[src/rtl/CONFIG.sv]
// CONFIG: shared audio configuration constants for the synth datapath.
package CONFIG;
    localparam int AUDIO_BIT_WIDTH    = 24;
    localparam int AUDIO_CLOCK        = 16_934_400;
    localparam int AUDIO_SAMPLE_RATE  = 44_100;
    localparam int I2S_SLOT_WIDTH     = 32;
    localparam int I2S_MCLK_PER_BCLK  = 6;
    localparam int I2S_BCLK_PER_FRAME = 64;
    localparam int I2S_DIV_W          = $clog2(I2S_MCLK_PER_BCLK);
    localparam int I2S_BIT_W          = $clog2(I2S_BCLK_PER_FRAME);
    localparam int I2S_SLOT_W         = $clog2(I2S_SLOT_WIDTH);
endpackage

[src/rtl/i2s_bit_timer.sv]
// i2s_bit_timer: MCLK divider and frame bit counter producing BCLK and the frame strobes.
module i2s_bit_timer
    import CONFIG::*;
(
    input  logic                  clock_16_934_400,
    input  logic                  reset_l,
    output logic                  o_bclk,
    output logic                  o_lrclk_next,
    output logic [I2S_SLOT_W-1:0] o_slot_next,
    output logic                  o_fall_evt,
    output logic                  o_frame_load
);
    logic [I2S_DIV_W-1:0] r_div_cnt, w_div_next;
    logic [I2S_BIT_W-1:0] r_bit_idx, w_bit_next;
    logic                 r_bclk;

    always_comb begin
        o_fall_evt   = r_div_cnt == I2S_DIV_W'(I2S_MCLK_PER_BCLK - 1);
        o_frame_load = o_fall_evt && (&r_bit_idx);
        w_div_next   = o_fall_evt ? '0 : r_div_cnt + 1'b1;
        w_bit_next   = r_bit_idx + I2S_BIT_W'(o_fall_evt);
        o_lrclk_next = w_bit_next[I2S_BIT_W-1];
        o_slot_next  = w_bit_next[I2S_SLOT_W-1:0];
    end

    // BCLK is registered from the next divider value so it stays aligned with div_cnt
    always_ff @(posedge clock_16_934_400 or negedge reset_l) begin
        if (!reset_l) begin
            r_div_cnt <= '0;
            r_bit_idx <= '0;
            r_bclk    <= 1'b0;
        end else begin
            r_div_cnt <= w_div_next;
            r_bit_idx <= w_bit_next;
            r_bclk    <= w_div_next >= I2S_DIV_W'(I2S_MCLK_PER_BCLK / 2);
        end
    end

    assign o_bclk = r_bclk;
endmodule

[src/rtl/i2s_transmitter.sv]
// i2s_transmitter: serializes stereo PCM pairs onto an I2S link for the audio DAC.
module i2s_transmitter
    import CONFIG::*;
#(
    parameter int AUDIO_BIT_WIDTH = CONFIG::AUDIO_BIT_WIDTH
) (
    input  logic                       clock_16_934_400,
    input  logic                       reset_l,
    input  logic [AUDIO_BIT_WIDTH-1:0] sample_left,
    input  logic [AUDIO_BIT_WIDTH-1:0] sample_right,
    input  logic                       sample_valid,
    output logic                       sample_ready,
    output logic                       mclk,
    output logic                       bclk,
    output logic                       lrclk,
    output logic                       sdata,
    output logic                       underrun
);
    localparam int W = AUDIO_BIT_WIDTH;
    localparam logic [I2S_SLOT_W:0] W_SLOT = (I2S_SLOT_W + 1)'(W);

    if (AUDIO_CLOCK != AUDIO_SAMPLE_RATE * I2S_MCLK_PER_BCLK * I2S_BCLK_PER_FRAME) begin : g_clock_check
        $error("AUDIO_CLOCK must equal AUDIO_SAMPLE_RATE * MCLK_PER_BCLK * BCLK_PER_FRAME");
    end
    if (W < 1 || W > I2S_SLOT_WIDTH) begin : g_width_check
        $error("AUDIO_BIT_WIDTH out of range 1..32");
    end

    logic                  w_bclk, w_lrclk_next, w_fall_evt, w_frame_load;
    logic [I2S_SLOT_W-1:0] w_slot_next;
    logic                  w_transfer, w_sdata_next;
    logic [W-1:0]          w_word, w_shift;
    logic [W-1:0]          r_buf_l, r_buf_r, r_act_l, r_act_r;
    logic                  r_empty, r_lrclk, r_sdata, r_underrun;

    i2s_bit_timer u_timer (
        .clock_16_934_400 (clock_16_934_400),
        .reset_l          (reset_l),
        .o_bclk           (w_bclk),
        .o_lrclk_next     (w_lrclk_next),
        .o_slot_next      (w_slot_next),
        .o_fall_evt       (w_fall_evt),
        .o_frame_load     (w_frame_load)
    );

    // Slot 0 carries the one-bit I2S delay; slots past the word width are zero pad
    always_comb begin
        w_transfer   = sample_valid && r_empty;
        w_word       = w_lrclk_next ? r_act_r : r_act_l;
        w_shift      = w_word >> (W_SLOT - {1'b0, w_slot_next});
        w_sdata_next = (w_slot_next != '0) && ({1'b0, w_slot_next} <= W_SLOT) && w_shift[0];
    end

    always_ff @(posedge clock_16_934_400 or negedge reset_l) begin
        if (!reset_l) begin
            r_buf_l    <= '0;
            r_buf_r    <= '0;
            r_act_l    <= '0;
            r_act_r    <= '0;
            r_empty    <= 1'b1;
            r_lrclk    <= 1'b0;
            r_sdata    <= 1'b0;
            r_underrun <= 1'b0;
        end else begin
            r_underrun <= w_frame_load && r_empty;
            if (w_frame_load && !r_empty) begin
                r_act_l <= r_buf_l;
                r_act_r <= r_buf_r;
            end
            if (w_transfer) begin
                r_buf_l <= sample_left;
                r_buf_r <= sample_right;
            end
            r_empty <= w_transfer ? 1'b0 : (r_empty || w_frame_load);
            if (w_fall_evt) begin
                r_lrclk <= w_lrclk_next;
                r_sdata <= w_sdata_next;
            end
        end
    end

    assign mclk         = clock_16_934_400;
    assign bclk         = w_bclk;
    assign lrclk        = r_lrclk;
    assign sdata        = r_sdata;
    assign underrun     = r_underrun;
    assign sample_ready = r_empty;
endmodule

[config.mk]
export PLATFORM = asap7
export DESIGN_NAME = i2s_transmitter
export DESIGN_NICKNAME = d
export VERILOG_FILES = /design/src/rtl/CONFIG.sv /design/src/rtl/i2s_bit_timer.sv /design/src/rtl/i2s_transmitter.sv
export SDC_FILE = /design/constraint.sdc
export NUM_CORES = 1
export LEC_CHECK = 0
export BUFFER_PORTS_ARGS = -buffer_cell BUFx2_ASAP7_75t_R
export CORE_MARGIN = 1
export CORE_UTILIZATION = 60
export CORNER = WC
export DETAILED_ROUTE_END_ITERATION = 10
export PLACE_DENSITY = 0.82
export RECOVER_POWER = 100
export SLEW_MARGIN = 0
export SYNTH_ARGS = -nofsm -noshare
export SYNTH_HDL_FRONTEND = slang
export SYNTH_SLANG_ARGS = --single-unit
[constraint.sdc]
# times in ps, capacitances in fF
create_clock -name clock_16_934_400 -period 610 [get_ports clock_16_934_400]
set_clock_uncertainty 15 [all_clocks]
set_input_delay 0 -clock clock_16_934_400 [delete_from_list [all_inputs] [get_ports clock_16_934_400]]
set_output_delay 0 -clock clock_16_934_400 [all_outputs]
set_load 2 [all_outputs]
After elaboration in Yosys (flattened, before gate mapping)
Cells that the tools add are included.
{"block": "totals", "regBits": 110, "in_bits": 51, "output_inout_bits": 6, "elab_cells": 31}
{"block": "op_classes", "addsub": 3, "order_cmp": 2, "n_eq_ne": 1, "n_shift": 1, "muxes": 3, "reduce_logical": 10}
{"op": "$mux 24", "count": 1}
{"op": "$shr 24x6->1", "count": 1}
{"op": "$add 6x1->6", "count": 1}
{"op": "$logic_and 1x1->1", "count": 6}
{"op": "$reduce_and 6->1", "count": 1}
{"op": "$sub 5x5->6 const A", "count": 1}
{"op": "$le 5x5->1 const B", "count": 1}
{"op": "$reduce_bool 5->1", "count": 1}
{"op": "$add 3x1->3 const B", "count": 1}
{"op": "$eq 3x3->1 const B", "count": 1}
{"op": "$ge 3x2->1 const B", "count": 1}
{"op": "$mux 3", "count": 1}
{"op": "$logic_not 1->1", "count": 1}
{"op": "$logic_or 1x1->1", "count": 1}
{"op": "$mux 1", "count": 1}

Depth between registers and ports, before layout
Gate-level depths: netlist (run 1).
{"block": "depth", "word_depth": 5, "mapped_depth": 10, "ltp_nobuf": 8}

Cells and area by module
A second synthesis (run 1) with hierarchy kept.
{"block": "hier_totals", "hier_cells": 475, "hier_area_um2": 76.341}
{"mod": "i2s_transmitter", "instances": 1, "cells_per_inst": 437, "area_per_inst_um2": 69.794, "seq_area_each_um2": 37.908}
{"mod": "i2s_bit_timer", "instances": 1, "cells_per_inst": 38, "area_per_inst_um2": 6.546, "seq_area_each_um2": 3.791}

==> flow_summary.yaml, run 1 <==
pwr:
  power_density_nw_per_um2: 3640
  ir_drop_v: 0.00360
  leakage_uw: 1.15
worst_setup_path:
  max_stage_delay_ps: 100
  r2r-end: "sdata"
  worstSetupEndpointType: "register"
  crit_path_max_fanout: 21
  worstPathArrival_ps: 660
  reg2reg_slack_ps: 7
  critPathSlowestCell: "DFFASRHQNx1"
  crit_type: "reg -> reg"
  timing.rr.start: "u_timer.r_div_cnt[0]"
  cp_top_family: "compound AO/OA/AOI/OAI gates"
  setup.worst_path.start: "u_timer.r_div_cnt[0]"
  path_cells: "OR2x2 -> OR3x1 -> BUFx2 -> OAI21x1 -> BUFx5 -> NAND2x2 -> BUFx2 -> AOI211x1 -> AO211x2 -> OA211x2 -> OA31x2"
  start_kind: "register"
  required_ps: 666
  cp_num_buf_inv: 3
  reg2regPathDepth: 11
  cpMostUsedCell: "BUFx2"
sta:
  setup_slack_ps: 6.71
  setup_viol: 0
  setup_tns_ps: 0
  worst_pin_slew_ps: 382
  slew_viol_final: 112
  slew_headroom: -0.193
  max_freq_ghz: 1.66
  fin_crit_sh: 0.989
  finalHoldViolations: 0
  timing.final.crit_period_ps: 603
cts:
  htreeDepth: 3
  cts_buffer_depth: 2
  cts_made_buffers: 9
  clk_latency_ps: 103
  cts_tree: "built"
  cts_root_buffer: "BUFx4"
  cts.clk_slew.worst_paths_ps: 50
cells_and_area:
  n_antenna_cell: 0
  postLayoutCellArea_um2: 105
  utilization: 0.837
  drive_above_1_share: 0.403
  final_cell_mix: "BUFx2, DFFASRHQNx1, TIEHIx1"
  syn2layout_area_growth_pct: 35.6
  final_cells: 928
  layout_commonest_cell: "BUFx2"
  num-fill-cells: 453
  fin_nets: 892
worst_hold_path:
  worstHoldPathType: "in -> reg"
  min-delay-start: "sample_left[22]"
  hold_depth: 6
  hold_path_end: "r_buf_l[22]"
synth:
  ys_types: 29
  synth_area_per_cell_um2: 0.164
  synth.largest_area_cell: "DFFASRHQNx1"
  synth_top_cell_area_share: 0.541
  synth-seq-cells: 110
  async_flop_share: 1.00
  syn_area_um2: 77.1
  yosysWarnings: 1
  synthTopCellsByArea: "DFFASRHQNx1, AOI21x1, AND3x1"
  synthFlopType: "DFFASRHQNx1"
  synth_cells: 470
  yosysSeqAreaShare: 0.541
floorplanning:
  row_count: 41
  die-area_um2: 178
  die_y_um: 13.3
  die_w_um: 13.3
  core-area_um2: 125
  initial_core_util: 0.617
  ioPinCount: 57
routing:
  via_count: 6422
  ant_nets: 0
  drt-initial-drc-count: 220
  drc: 0
  dr.pass1.iters: 4
  vias_per_cell: 6.92
  wire_per_inst_um: 2.09
  routed_wl_um: 1940
global_route:
  use_m3: 0.252
  overflow: 0
  grt_use_m4: 0.0367
  grt_max_degree: 59
  grt_pass1_wl_um: 2660
  grt.m2_usage: 0.248
  grt_usage: 0.115
  gr-max-usage-layer: "M3"
  grt_pass1_vias: 5540
status:
  failed_checks: "slew limit"
  outcome: "complete, but fails checks"
placed_design:
  dp_cells: 706
  globalplace.congestion: 0.595
  numPortBuffers: 56
  hpwl_um: 1020
  dpl-instance-area_um2: 87.7
  pre_cts_ws_ps: 4.96
job:
  cap_violations: 0
==> worst register-to-register path, delay by kind of cell (launching register included) <==
family                 cells  stage delay [ps]
buffers and inverters      3              146
flip-flops                 1              100
AND/OR/NAND/NOR            3              141
AO/OA/AOI/OAI              5              172
==> synth_stat cells, types with 2 or more instances <==
| library cell | n |
|---|---|
| BUFx2 | 32 |
| AND2x2 | 6 |
| AOI211x1 | 14 |
| AO221x1 | 2 |
| BUFx3 | 3 |
| DFFASRHQNx1 | 110 |
| AOI221x1 | 4 |
| OA21x2 | 16 |
| INVx1 | 17 |
| AND3x1 | 63 |
| NOR2x1 | 54 |
| OA211x2 | 3 |
| AO21x1 | 57 |
| AOI21x1 | 48 |
| XNOR2x2 | 6 |
| AO211x2 | 2 |
| OAI21x1 | 5 |
| NAND2x1 | 3 |
| AND4x1 | 3 |
| OR4x1 | 6 |
| OR3x1 | 8 |
==> metal layers <==
metal | wire length (um) | vias up | part of all wire
M5 | 62 | 0 | 0.032
M6 | 0 | 0 | 0
M1 | - | 2268 | -
M4 | 255 | 56 | 0.13
M2 | 550 | 3479 | 0.28
M3 | 1070 | 619 | 0.55
M7 | 0 | - | 0
==> cells by family after synthesis <==
kind of cell           synth area share
AND/OR/NAND/NOR                   0.170
XOR/XNOR                         0.0125
flip-flops                        0.541
other                          0.000568
buffers and inverters            0.0467
AO/OA/AOI/OAI                     0.229
==> power by group <==
part | total, uW | switching, uW | internal (uW)
clock | 95.1 | 59.2 | 35.9
sequential | 177 | 21.6 | 155
combinational | 109 | 43.1 | 64.6
total | 381 | 124 | 256
==> flip-flops by register name, summed over array words and instances, names as in the netlist <==
name and count:
sample_ready 1, lrclk 1, r_act_r 24, r_act_l 24
u_timer.r_bit_idx 6, sdata 1, underrun 1, u_timer.r_div_cnt 3
u_timer.o_bclk 1, r_buf_r 24, r_buf_l 24
==> worst max path at each step <==
stage / to / slack [ps] / cells after the start
3_5_place_dp: sdata / 5 / 10
5_1_grt: sdata / -0.3 / 11
6_report: sdata / 7 / 11
2_1_floorplan: sdata / 24 / 10
3_3_place_gp: sdata / 19 / 10
4_1_cts: sdata / 3 / 11
==> stage by stage <==
| step | total power, uW | hold slack (ps) |
|---|---|---|
| 6_report | 381 | 9.72 |
| 5_1_grt | 390 | 5.62 |
| 4_1_cts | 365 | -54.4 |
| 3_5_place_dp | 242 | 9.56 |
| 3_3_place_gp | 240 | 9.56 |
| 2_1_floorplan | 228 | -57.8 |
==> layout make-up <==
| cell class | count | area [um^2] | area share |
|---|---|---|---|
| inverter | 17 | 0.744 | 0.00711 |
| tap | 82 | 2.39 | 0.0229 |
| clock buffer | 13 | 1.41 | 0.0135 |
| clock inverter | 4 | 0.452 | 0.00432 |
| timing repair buffer | 286 | 21.3 | 0.204 |
| sequential | 110 | 41.7 | 0.399 |
| tie | 110 | 4.81 | 0.0460 |
| multi-input combinational | 306 | 31.7 | 0.303 |
==> what timing repair did <==
| action | 4_1_cts | 5_1_grt |
|---|---|---|
| hold buffers | 146 | 55 |
| pin swaps | 1 | 0 |
| setup endpoints to repair | 1 | 1 |
| setup buffers | 5 | 0 |
| hold endpoints to repair | 100 | 158 |
| cloned | 0 | 0 |
Power figures use the tool's default switching activity.
==> run 2, diff against run 1 <==
Settings changed: BUFFER_PORTS_ARGS -buffer_cell BUFx2_ASAP7_75t_R to not set, CORE_UTILIZATION 60 to 61, DONT_BUFFER_PORTS set to 1, PLACE_DENSITY 0.82 to 0.79.
==> flow_summary.yaml, run 2 (synthesis gave the netlist of run 1 again) <==
global_route:
  grt_usage: 0.113
  grt_pass1_wl_um: 2550
  overflow: 0
  grt_pass1_vias: 5130
  grt_max_degree: 111
placed_design:
  hpwl_um: 978
  numPortBuffers: 0
  globalplace.congestion: 0.589
  dp_cells: 653
routing:
  wire_per_inst_um: 2.15
  routed_wl_um: 1980
  vias_per_cell: 6.96
  via_count: 6400
  drc: 0
  dr.pass1.iters: 4
  ant_nets: 0
  drt-initial-drc-count: 166
floorplanning:
  die_w_um: 13.2
  row_count: 41
  die-area_um2: 175
  ioPinCount: 57
  die_y_um: 13.2
  core-area_um2: 124
  initial_core_util: 0.623
sta:
  setup_tns_ps: 0
  finalHoldViolations: 1
  hold_slack_ps: -14.7
  timing.final.crit_period_ps: 582
  max_freq_ghz: 1.72
  fin_crit_sh: 0.955
  setup_viol: 0
  rsz0062_at_grt: "no"
  slew_headroom: -1.29
  worst_pin_slew_ps: 734
  slew_viol_final: 111
pwr:
  power_density_nw_per_um2: 3860
  ir_drop_v: 0.00455
  comb_power_share: 0.335
  internal-power_uw: 265
  p_seq_frac: 0.446
  leakage_uw: 1.13
  switching_power_uw: 134
  clkPwrFrac: 0.219
  power_uw: 401
  swShare: 0.336
cts:
  ctsHoldBuffers: 137
  post-cts-setup-buffer-count: 0
  clk_latency_ps: 104
  cts_made_buffers: 9
  clock-sinks: 110
  cts_buffer_depth: 2
  htreeDepth: 3
  cts_tree: "built"
  cts_root_buffer: "BUFx4"
  cts.clk_slew.worst_paths_ps: 49
worst_setup_path:
  worstSetupEndpointType: "register"
  start_kind: "register"
  worstPathArrival_ps: 643
  crit_type: "reg -> reg"
  crit_path_max_fanout: 21
  required_ps: 671
cells_and_area:
  drive_above_1_share: 0.397
  final_cell_mix: "BUFx2, DFFASRHQNx1, TIEHIx1"
  final_cells: 920
  n_antenna_cell: 0
  syn2layout_area_growth_pct: 34.8
  fin_nets: 884
  layout_commonest_cell: "BUFx2"
worst_hold_path:
  worstHoldPathType: "clk -> out"
job:
  cap_violations: 1
status:
  failed_checks: "hold timing, capacitance limit, slew limit"
  outcome: "complete, but fails checks"
run 2: cell types whose count changed in the layout (fill, tap and decap cells not counted):
cell / before / now
CKINVDCx5p33: 0 / 1
BUFx6f: 4 / 1
INVx6: 1 / 0
BUFx8: 2 / 0
INVx4: 1 / 3
INVx3: 0 / 1
INVx8: 1 / 0
BUFx2: 276 / 272
BUFx5: 1 / 0
BUFx3: 6 / 5
CKINVDCx6p67: 0 / 1
run 2: per-layer routing:
layer	vias up	wire, um	track usage
M6	0	0	0
M7	-	0	0
M5	0	70	0.0399
M2	3402	569	0.251
M1	2252	-	-
M4	71	248	0.0308
M3	675	1090	0.233
run 2: layout make-up:
class | instances | area (um^2)
timing repair buffer | 279 | 20.5
multi-input combinational | 306 | 31.7
clock buffer | 9 | 0.919
tie | 110 | 4.81
inverter | 17 | 0.744
tap | 82 | 2.39
sequential | 110 | 41.7
clock inverter | 7 | 1.11
fill | 429 | 19.8
run 2: worst max-delay path: stages (launching register included):
cell         delay, ps
DFFASRHQNx1        100
OR2x2               49
OR3x1               65
OR3x2               68
BUFx3               57
AO221x1             62
OAI21x1             16
AO211x2             44
OA211x2             37
OA31x2              40
run 2: power groups by stage:
| stage | Sequential [uW] | Clock (uW) | Combinational (uW) |
|---|---|---|---|
| 6_report | 179 | 87.6 | 134 |
| 5_1_grt | 180 | 91.8 | 139 |
| 4_1_cts | 175 | 85.4 | 95.9 |
| 3_5_place_dp | 179 | 0 | 52.4 |
| 3_3_place_gp | 179 | 0 | 51.2 |
| 2_1_floorplan | 176 | 2.64 | 49.8 |
run 2: path summary, 6_finish.rpt:
| check | start | endpoint | slack (ps) | cells after the start |
|---|---|---|---|---|
| worst max-delay path | u_timer.r_div_cnt[0] | sdata | 28 | 9 |
| worst min-delay path | clock_16_934_400 | mclk | -15 | 0 |
| worst max register to register | u_timer.r_div_cnt[0] | sdata | 28 | 9 |
| worst min register to register | r_act_r[11] | r_act_r[11] | 69 | 1 |
| max in group asynchronous | reset_l | sample_ready | 136 | 6 |
| min in group asynchronous | reset_l | r_act_l[16] | 190 | 6 |
run 2: metrics by stage:
step	utilization	hold WS (ps)	worst slack, ps	instance area [um^2]
2_1_floorplan	-	-57.8	23.8	81.8
3_3_place_gp	0.676	-43.1	46.5	83.6
3_5_place_dp	0.676	-43.5	37.5	83.6
4_1_cts	0.774	-70.9	35.4	95.8
5_1_grt	0.840	-14.8	10.4	104
6_report	0.840	-14.7	27.6	104
==> run 3, diff against run 2 <==
Settings changed: PLACE_DENSITY 0.79 to not set, PLACE_DENSITY_LB_ADDON set to 0.1.
==> flow_summary.yaml, run 3 (synthesis gave the netlist of run 1 again) <==
pwr:
  clkPwrFrac: 0.236
  ir_drop_v: 0.00377
  leakage_uw: 1.12
  swShare: 0.310
  comb_power_share: 0.322
  switching_power_uw: 124
  internal-power_uw: 275
  p_seq_frac: 0.442
  power_density_nw_per_um2: 3890
status:
  failed_checks: "hold timing, capacitance limit, slew limit"
  outcome: "complete, but fails checks"
worst_setup_path:
  required_ps: 666
  cp_top_family: "compound AO/OA/AOI/OAI gates"
  path_cells: "OR2x2 -> OR3x1 -> BUFx2 -> OAI21x1 -> BUFx4f -> NAND2x2 -> BUFx2 -> OAI21x1 -> AO211x2 -> OA211x2 -> OA31x2"
  crit_type: "reg -> reg"
  crit_path_max_fanout: 21
  critPathSlowestCell: "DFFASRHQNx1"
  max_stage_delay_ps: 101
  start_kind: "register"
  worstSetupEndpointType: "register"
  worstPathArrival_ps: 643
  cp_num_buf_inv: 3
sta:
  setup_slack_ps: 22.4
  timing.final.crit_period_ps: 588
  setup_tns_ps: 0
  slew_viol_final: 111
  hold_slack_ps: -14.7
  rsz0062_at_grt: "no"
  finalHoldViolations: 1
  setup_viol: 0
  worst_pin_slew_ps: 752
  max_freq_ghz: 1.70
  slew_headroom: -1.35
  fin_crit_sh: 0.963
cts:
  cts_buffer_depth: 2
  cts.clk_slew.worst_paths_ps: 45
  cts_tree: "built"
  htreeDepth: 3
  clk_latency_ps: 101
  cts_made_buffers: 9
  clock-sinks: 110
  cts_root_buffer: "BUFx4"
routing:
  vias_per_cell: 6.79
  wl_m4_um: 203
  dr.pass1.iters: 4
  route.m3.wl_um: 1000
  routed_wl_um: 1840
  ant_nets: 0
  wl_m2_um: 567
  drc: 0
  drt-initial-drc-count: 230
  via_count: 6185
  wire_per_inst_um: 2.02
placed_design:
  pre_cts_ws_ps: 2.81
  numPortBuffers: 0
  globalplace.congestion: 0.569
  dpl-instance-area_um2: 83.2
  hpwl_um: 970
global_route:
  grt_pass1_vias: 5164
  grt_usage: 0.109
  grt.m2_usage: 0.245
  grt_max_degree: 111
  overflow: 0
  use_m3: 0.225
  grt_pass1_wl_um: 2480
  gr-max-usage-layer: "M2"
  grt_use_m4: 0.0236
floorplanning:
  die_w_um: 13.2
  initial_core_util: 0.623
  ioPinCount: 57
  die-area_um2: 175
  row_count: 41
  die_y_um: 13.2
  core-area_um2: 124
cells_and_area:
  n_antenna_cell: 0
  drive_above_1_share: 0.392
  fin_nets: 875
  regArea_um2: 41.7
  syn2layout_area_growth_pct: 33.8
  num-fill-cells: 476
  final_cell_mix: "BUFx2, DFFASRHQNx1, TIEHIx1"
  multi_input_area_um2: 31.7
  postLayoutCellArea_um2: 103
  layout_commonest_cell: "BUFx2"
job:
  cap_violations: 1
worst_hold_path:
  worstHoldPathType: "clk -> out"
-- run 3: worst paths after layout --
| path | from | endpoint | slack, ps | cells past startpoint |
|---|---|---|---|---|
| min in group asynchronous | reset_l | r_buf_r[19] | 147 | 5 |
| max reg2reg | u_timer.r_div_cnt[2] | sdata | 22 | 11 |
| min reg2reg | r_act_r[10] | r_act_r[10] | 69 | 1 |
| max in group asynchronous | reset_l | sample_ready | 138 | 5 |
| min | clock_16_934_400 | mclk | -15 | 0 |
| max | u_timer.r_div_cnt[2] | sdata | 22 | 11 |
-- run 3: layout make-up --
cell class / instances / share of cell area
multi-input combinational: 306 / 0.308
timing repair buffer: 270 / 0.193
tie: 110 / 0.0467
inverter: 17 / 0.00721
clock buffer: 13 / 0.0153
tap: 82 / 0.0232
clock inverter: 3 / 0.00283
sequential: 110 / 0.404
-- run 3: power by group through the flow --
stage / registers, uW / logic (uW) / clock network [uW]
final: 177 / 129 / 94.5
after global routing: 178 / 134 / 98.4
after CTS: 175 / 95.3 / 93.6
after detailed placement: 178 / 52.6 / 0
after global placement: 178 / 51.7 / 0
after floorplan: 176 / 49.8 / 2.64
-- run 3: metrics by stage --
| step | std cells | utilization | power [uW] |
|---|---|---|---|
| 3_3_place_gp | 648 | 0.673 | 230 |
| 5_1_grt | 911 | 0.833 | 411 |
| 3_5_place_dp | 648 | 0.673 | 231 |
| 4_1_cts | 800 | 0.770 | 364 |
| 6_report | 911 | 0.833 | 401 |
| 2_1_floorplan | 579 | - | 228 |
-- run 3: per-layer routing --
metal / vias up / part of all wire
M6: 0 / 0
M4: 71 / 0.11
M7: - / 0
M5: 0 / 0.035
M1: 2234 / -
M2: 3338 / 0.31
M3: 542 / 0.54
-- run 3: repair_timing --
item / in CTS / in global routing
setup buffers: 2 / 0
hold endpoints to repair: 158 / 37
hold buffers: 134 / 111
gates cloned: 0 / 0
endpoints found under the setup margin: 1 / 1
pin swaps: 1 / 0
